--- src/rtl/router_merge_arb_if.sv ---
// Handshake bundle for router_merge_arb. Two 4-phase requesters (A, B) are merged
// onto one 4-phase output channel. The counter and source flag ride along.
interface router_merge_arb_if #(
   parameter int unsigned WIDTH = 11,
   parameter int unsigned CNT_W = 8
);
   logic             a_req;
   logic [WIDTH-1:0] a_data;
   logic             a_ack;
   logic             b_req;
   logic [WIDTH-1:0] b_data;
   logic             b_ack;
   logic             o_req;
   logic [WIDTH-1:0] o_data;
   logic             o_ack;
   logic             o_src;
   logic [CNT_W-1:0] pkt_cnt;

   // Arbiter side.
   modport slave (
      input  a_req, a_data, b_req, b_data, o_ack,
      output a_ack, b_ack, o_req, o_data, o_src, pkt_cnt
   );

   // Requesters and downstream side.
   modport master (
      output a_req, a_data, b_req, b_data, o_ack,
      input  a_ack, b_ack, o_req, o_data, o_src, pkt_cnt
   );
endinterface

--- src/rtl/router_merge_arb.sv ---
// Two-input 4-phase merge arbiter. It alternates on contention, forwards one packet
// at a time to a shared 4-phase output and counts completed transfers.
module router_merge_arb #(
   parameter int unsigned WIDTH = 11,
   parameter int unsigned CNT_W = 8
) (
   input  logic              clk,
   input  logic              reset,
   router_merge_arb_if.slave io_bus
);
   typedef enum logic [1:0] {StIdle, StOutReq, StOutRtz, StInAck} state_e;

   state_e           r_state, w_state_d;
   logic             r_last_grant, w_last_grant_d;  // 1 = B was served last
   logic             r_src, w_src_d;
   logic [WIDTH-1:0] r_data, w_data_d;
   logic [CNT_W-1:0] r_cnt, w_cnt_d;
   logic             r_o_req, w_o_req_d;
   logic             r_a_ack, w_a_ack_d;
   logic             r_b_ack, w_b_ack_d;
   logic             w_sel;
   logic             w_sel_req;

   // On contention the requester not served last wins.
   assign w_sel     = (io_bus.a_req && io_bus.b_req) ? ~r_last_grant : io_bus.b_req;
   assign w_sel_req = r_src ? io_bus.b_req : io_bus.a_req;

   always_ff @(posedge clk or negedge reset) begin
      if (!reset) begin
         r_state      <= StIdle;
         r_last_grant <= 1'b1;
         r_src        <= 1'b0;
         r_data       <= '0;
         r_cnt        <= '0;
         r_o_req      <= 1'b0;
         r_a_ack      <= 1'b0;
         r_b_ack      <= 1'b0;
      end else begin
         r_state      <= w_state_d;
         r_last_grant <= w_last_grant_d;
         r_src        <= w_src_d;
         r_data       <= w_data_d;
         r_cnt        <= w_cnt_d;
         r_o_req      <= w_o_req_d;
         r_a_ack      <= w_a_ack_d;
         r_b_ack      <= w_b_ack_d;
      end
   end

   always_comb begin
      w_state_d      = r_state;
      w_last_grant_d = r_last_grant;
      w_src_d        = r_src;
      w_data_d       = r_data;
      w_cnt_d        = r_cnt;
      unique case (r_state)
         StIdle: begin
            if (io_bus.a_req || io_bus.b_req) begin
               w_state_d = StOutReq;
               w_src_d   = w_sel;
               w_data_d  = w_sel ? io_bus.b_data : io_bus.a_data;
            end
         end
         StOutReq: begin
            if (io_bus.o_ack) w_state_d = StOutRtz;
         end
         StOutRtz: begin
            if (!io_bus.o_ack) w_state_d = StInAck;
         end
         StInAck: begin
            if (!w_sel_req) begin
               w_state_d      = StIdle;
               w_last_grant_d = r_src;
               w_cnt_d        = r_cnt + 1'b1;
            end
         end
         default: w_state_d = StIdle;
      endcase
   end

   // Outputs are decoded from the next state so they leave flops directly.
   always_comb begin
      w_o_req_d = (w_state_d == StOutReq);
      w_a_ack_d = (w_state_d == StInAck) && !w_src_d;
      w_b_ack_d = (w_state_d == StInAck) &&  w_src_d;
   end

   assign io_bus.o_req   = r_o_req;
   assign io_bus.a_ack   = r_a_ack;
   assign io_bus.b_ack   = r_b_ack;
   assign io_bus.o_data  = r_data;
   assign io_bus.o_src   = r_src;
   assign io_bus.pkt_cnt = r_cnt;
endmodule

--- src/flat_wrapper.sv ---
// flat-port wrapper written by rule: the top's interface ports become plain ports
module router_merge_arb_flat 
#(
   parameter int unsigned WIDTH = 11,
   parameter int unsigned CNT_W = 8
)
  (clk, reset, io_bus_a_req, io_bus_a_data, io_bus_b_req, io_bus_b_data, io_bus_o_ack, io_bus_a_ack, io_bus_b_ack, io_bus_o_req, io_bus_o_data, io_bus_o_src, io_bus_pkt_cnt);
  router_merge_arb_if #(.WIDTH(WIDTH), .CNT_W(CNT_W)) io_bus_i ();
  input  logic clk;
  input  logic reset;
  input wire logic [$bits(io_bus_i.a_req)-1:0] io_bus_a_req;
  input wire logic [$bits(io_bus_i.a_data)-1:0] io_bus_a_data;
  input wire logic [$bits(io_bus_i.b_req)-1:0] io_bus_b_req;
  input wire logic [$bits(io_bus_i.b_data)-1:0] io_bus_b_data;
  input wire logic [$bits(io_bus_i.o_ack)-1:0] io_bus_o_ack;
  output wire logic [$bits(io_bus_i.a_ack)-1:0] io_bus_a_ack;
  output wire logic [$bits(io_bus_i.b_ack)-1:0] io_bus_b_ack;
  output wire logic [$bits(io_bus_i.o_req)-1:0] io_bus_o_req;
  output wire logic [$bits(io_bus_i.o_data)-1:0] io_bus_o_data;
  output wire logic [$bits(io_bus_i.o_src)-1:0] io_bus_o_src;
  output wire logic [$bits(io_bus_i.pkt_cnt)-1:0] io_bus_pkt_cnt;
  assign io_bus_i.a_req = io_bus_a_req;
  assign io_bus_i.a_data = io_bus_a_data;
  assign io_bus_i.b_req = io_bus_b_req;
  assign io_bus_i.b_data = io_bus_b_data;
  assign io_bus_i.o_ack = io_bus_o_ack;
  assign io_bus_a_ack = io_bus_i.a_ack;
  assign io_bus_b_ack = io_bus_i.b_ack;
  assign io_bus_o_req = io_bus_i.o_req;
  assign io_bus_o_data = io_bus_i.o_data;
  assign io_bus_o_src = io_bus_i.o_src;
  assign io_bus_pkt_cnt = io_bus_i.pkt_cnt;
  router_merge_arb #(.WIDTH(WIDTH), .CNT_W(CNT_W)) u_core (.clk(clk), .reset(reset), .io_bus(io_bus_i));
endmodule
--- config.mk ---
export PLATFORM = ihp-sg13g2
export DESIGN_NAME = router_merge_arb_flat
export DESIGN_NICKNAME = d
export VERILOG_FILES = /design/src/rtl/router_merge_arb_if.sv /design/src/rtl/router_merge_arb.sv /design/src/flat_wrapper.sv
export SDC_FILE = /design/constraint.sdc
export NUM_CORES = 1
export LEC_CHECK = 0
export ABC_AREA = 0
export BUFFER_PORTS_ARGS = -buffer_cell sg13g2_buf_2
export CAP_MARGIN = 10
export CORE_UTILIZATION = 51
export CTS_CLUSTER_DIAMETER = 120
export DETAILED_ROUTE_END_ITERATION = 10
export HOLD_SLACK_MARGIN = 0.12
export PLACE_DENSITY_LB_ADDON = 0.12
export SLEW_MARGIN = 15
export SYNTH_ARGS = -nofsm -noshare
export SYNTH_HDL_FRONTEND = slang
export SYNTH_SLANG_ARGS = --single-unit
--- constraint.sdc ---
create_clock -name clk -period 1.26 [get_ports clk]
set_input_delay 0.252 -clock clk [delete_from_list [all_inputs] [get_ports clk]]
set_output_delay 0.252 -clock clk [all_outputs]
set_load 0.01 [all_outputs]
==> flow_summary.json <==
{
  "status": "finished clean",
  "whs_ns": 0.209,
  "finalHoldViolCount": 0,
  "yosysSeqAreaShare_pct": 52.7,
  "portBuffers": 49,
  "cts_setup_buffers": 0,
  "cts_resized": 0,
  "cp.required_ns": 1.33,
  "setup_slack_ns": 0.209,
  "drv_fanout": 0,
  "busiest_layer": "Metal2",
  "cp.arrival_ns": 1.12,
  "synth-seq-cells": 26,
  "synth_top_area_share_pct": 52.7,
  "drt_iter0_drc": 81,
  "ys_warn_count": 1,
  "fin_worst_skew_ns": 0.0153,
  "yosys-top-cells-count": "dfrbpq_1, a21oi_1, o21ai_1",
  "drc": 0,
  "ff2ff_path_depth": 3,
  "min_to": "u_core.io_bus.o_data[8]$_DFFE_PN0P_",
  "use_metal3_pct": 10.2,
  "slowest_delay_ns": 0.30,
  "powerDensity_mw_per_mm2": 1030,
  "die_w_um": 104,
  "grt_max_degree": 9,
  "hp-start": "io_bus_a_data[8]",
  "critical_path_class": "reg -> reg",
  "fin_nets": 235,
  "wl_metal3_um": 2160,
  "num_antenna_cells": 0,
  "synth_area_per_cell_um2": 16.8,
  "hpwl_um": 4000,
  "clock_path_buffers": 2,
  "wl_metal4_um": 105,
  "place_worst_setup_slack_ns": 0.200,
  "yosys.area.top_type": "dfrbpq_1",
  "synth_nets": 171,
  "cts_inserted_buffers": 5,
  "synth.most_common_cell": "dfrbpq_1",
  "grt.total_usage_pct": 6.85,
  "ios": 50,
  "wl_metal2_um": 2770,
  "drtAntennaViolNets": 0,
  "antenna_found_initial": 0,
  "fp-row-count": 17,
  "max_slew_margin_pct": 88.9,
  "grt.metal2_usage_pct": 18.2,
  "vias": 1256,
  "ys_top_cells_by_area": "dfrbpq_1, a21oi_1, a221oi_1, o21ai_1, and2_1",
  "worst_pin_slew_ns": 0.279,
  "syn2layout_area_growth_pct": 22.6,
  "start_util_pct": 55.1,
  "startpoint": "u_core.r_state[1]$_DFF_PN0_",
  "rsz0062_at_grt": "no",
  "viasPerCell": 6.04,
  "setup_viol": 0,
  "maxSlewViolCount": 0,
  "clkTransAtPathRegs_ns": 0.08,
  "crit_buf_inv": 0,
  "worstPathCellList": "nand4_1 -> nor4_1 -> xor2_1",
  "postRouteWirelength_um": 5040,
  "cts_tree": "built",
  "ys_types": 22,
  "core_mm2": 0.00438,
  "reg2reg_from": "u_core.r_state[1]$_DFF_PN0_",
  "ir_worst_vdd_mv": 6.08,
  "ctsHtreeMaxLevel": 2,
  "rrSetupSlack_ns": 0.21,
  "fmax_mhz": 952,
  "grt_util_metal4_pct": 0,
  "ys.flop_type": "dfrbpq_1",
  "cts.sinks": 26,
  "firstDrtPassIters": 4,
  "worstSetupStartpointType": "flop",
  "hold_path_depth": 3,
  "critPathCaptureType": "flop",
  "grt_pass1_wl_um": 8040,
  "path_delay_family": "simple AND/OR/NAND/NOR gates",
  "ctsHoldBuffers": 0,
  "cp_max_fo": 7,
  "die_h_um": 104,
  "period_share_pct": 83.4,
  "clk_latency_ns": 0.21,
  "r2r-end": "u_core.io_bus.pkt_cnt[7]$_DFFE_PN0P_",
  "p_leak_nw": 101,
  "drive_gt1_share_pct": 26.9,
  "synth.cell_area_mm2": 0.00241,
  "cts-root-buf": "buf_2",
  "finalSetupTns_ns": 0,
  "grt_pass1_vias": 1260,
  "min_period_ns": 1.05,
  "grt-ovfl-total": 0,
  "maxCapViolCount": 0,
  "syn_inst": 144,
  "min_path_type": "in -> reg",
  "place_congestion": 0.529,
  "crit_path_top_delay_cell": "nand4_1",
  "dieArea_mm2": 0.0108,
  "nWellTaps": 0,
  "avgRoutedWirePerCell_um": 24.2
}
cell type report:
cell class	count	area [um2]
sequential	26	1270
clock buffer	5	45.4
timing repair buffer	69	597
fill	242	1420
multi-input combinational	96	980
inverter	10	54.4
clock inverter	2	10.9
worst max-delay path by stage:
stage,to,slack (ns),depth (start not counted)
final,u_core.io_bus.pkt_cnt[7]$_DFFE_PN0P_,0.21,3
after global routing,u_core.io_bus.pkt_cnt[7]$_DFFE_PN0P_,0.08,3
after CTS,u_core.io_bus.pkt_cnt[5]$_DFFE_PN0P_,0.23,3
after detailed placement,u_core.io_bus.o_data[9]$_DFFE_PN0P_,0.20,6
after global placement,u_core.io_bus.o_data[3]$_DFFE_PN0P_,0.24,6
after floorplan,u_core.io_bus.pkt_cnt[5]$_DFFE_PN0P_,0.29,5
cell families after synthesis:
logic type	after synthesis	synth area share, %
AND/OR/NAND/NOR	35	13.0
AO/OA/AOI/OAI	52	22.0
buffers and inverters	22	6.69
flip-flops	26	52.7
multiplexers	1	0.751
XOR/XNOR	8	4.81
state kept, by name, summed over array words and instances (netlist names):
| signal | cells |
|---|---|
| u_core.r_last_grant | 1 |
| u_core.io_bus.a_ack | 1 |
| u_core.r_state | 2 |
| u_core.io_bus.b_ack | 1 |
| u_core.io_bus.o_src | 1 |
| u_core.io_bus.o_data | 11 |
| u_core.io_bus.pkt_cnt | 8 |
| u_core.io_bus.o_req | 1 |
through the flow:
| step | area (um2) | std cells | util, % | total power, mW |
|---|---|---|---|---|
| after global placement | 2900 | 201 | 66.3 | 2.80 |
| after CTS | 2960 | 208 | 67.6 | 3.08 |
| after detailed placement | 2900 | 201 | 66.3 | 2.83 |
| final | 2960 | 208 | 67.6 | 3.05 |
| after floorplan | 2410 | 144 | - | 2.39 |
| after global routing | 2960 | 208 | 67.6 | 3.25 |
power by group:
part,switching (mW),internal (mW)
combinational,0.526,0.438
clock,0.169,0.0848
sequential,0.175,1.66
cells in the final DEF (no fill, tap or decap):
cell / count
a21oi_1: 24
a221oi_1: 11
and2_1: 12
buf_1: 19
buf_2: 54
buf_4: 1
dfrbpq_1: 26
inv_1: 12
mux2_1: 1
nand2_1: 3
nand2b_1: 2
nand3_1: 1
nand4_1: 2
nor2_1: 4
nor2b_1: 1
nor3_1: 6
nor4_1: 2
o21ai_1: 17
or2_1: 1
or2_2: 1
xnor2_1: 4
xor2_1: 4
worst min-delay path: cells and delay by family:
kind	cells	cell delay (ns)
AOI/OAI and AO/OA	2	0.09
buffers and inverters	1	0.06
metal layers:
metal   up-vias  share of wire, %
Metal5        -              0.24
Metal4        2               2.1
Metal3       41                43
Metal2      556                55
Metal1      657                 -
Power figures use the tool's default switching activity.
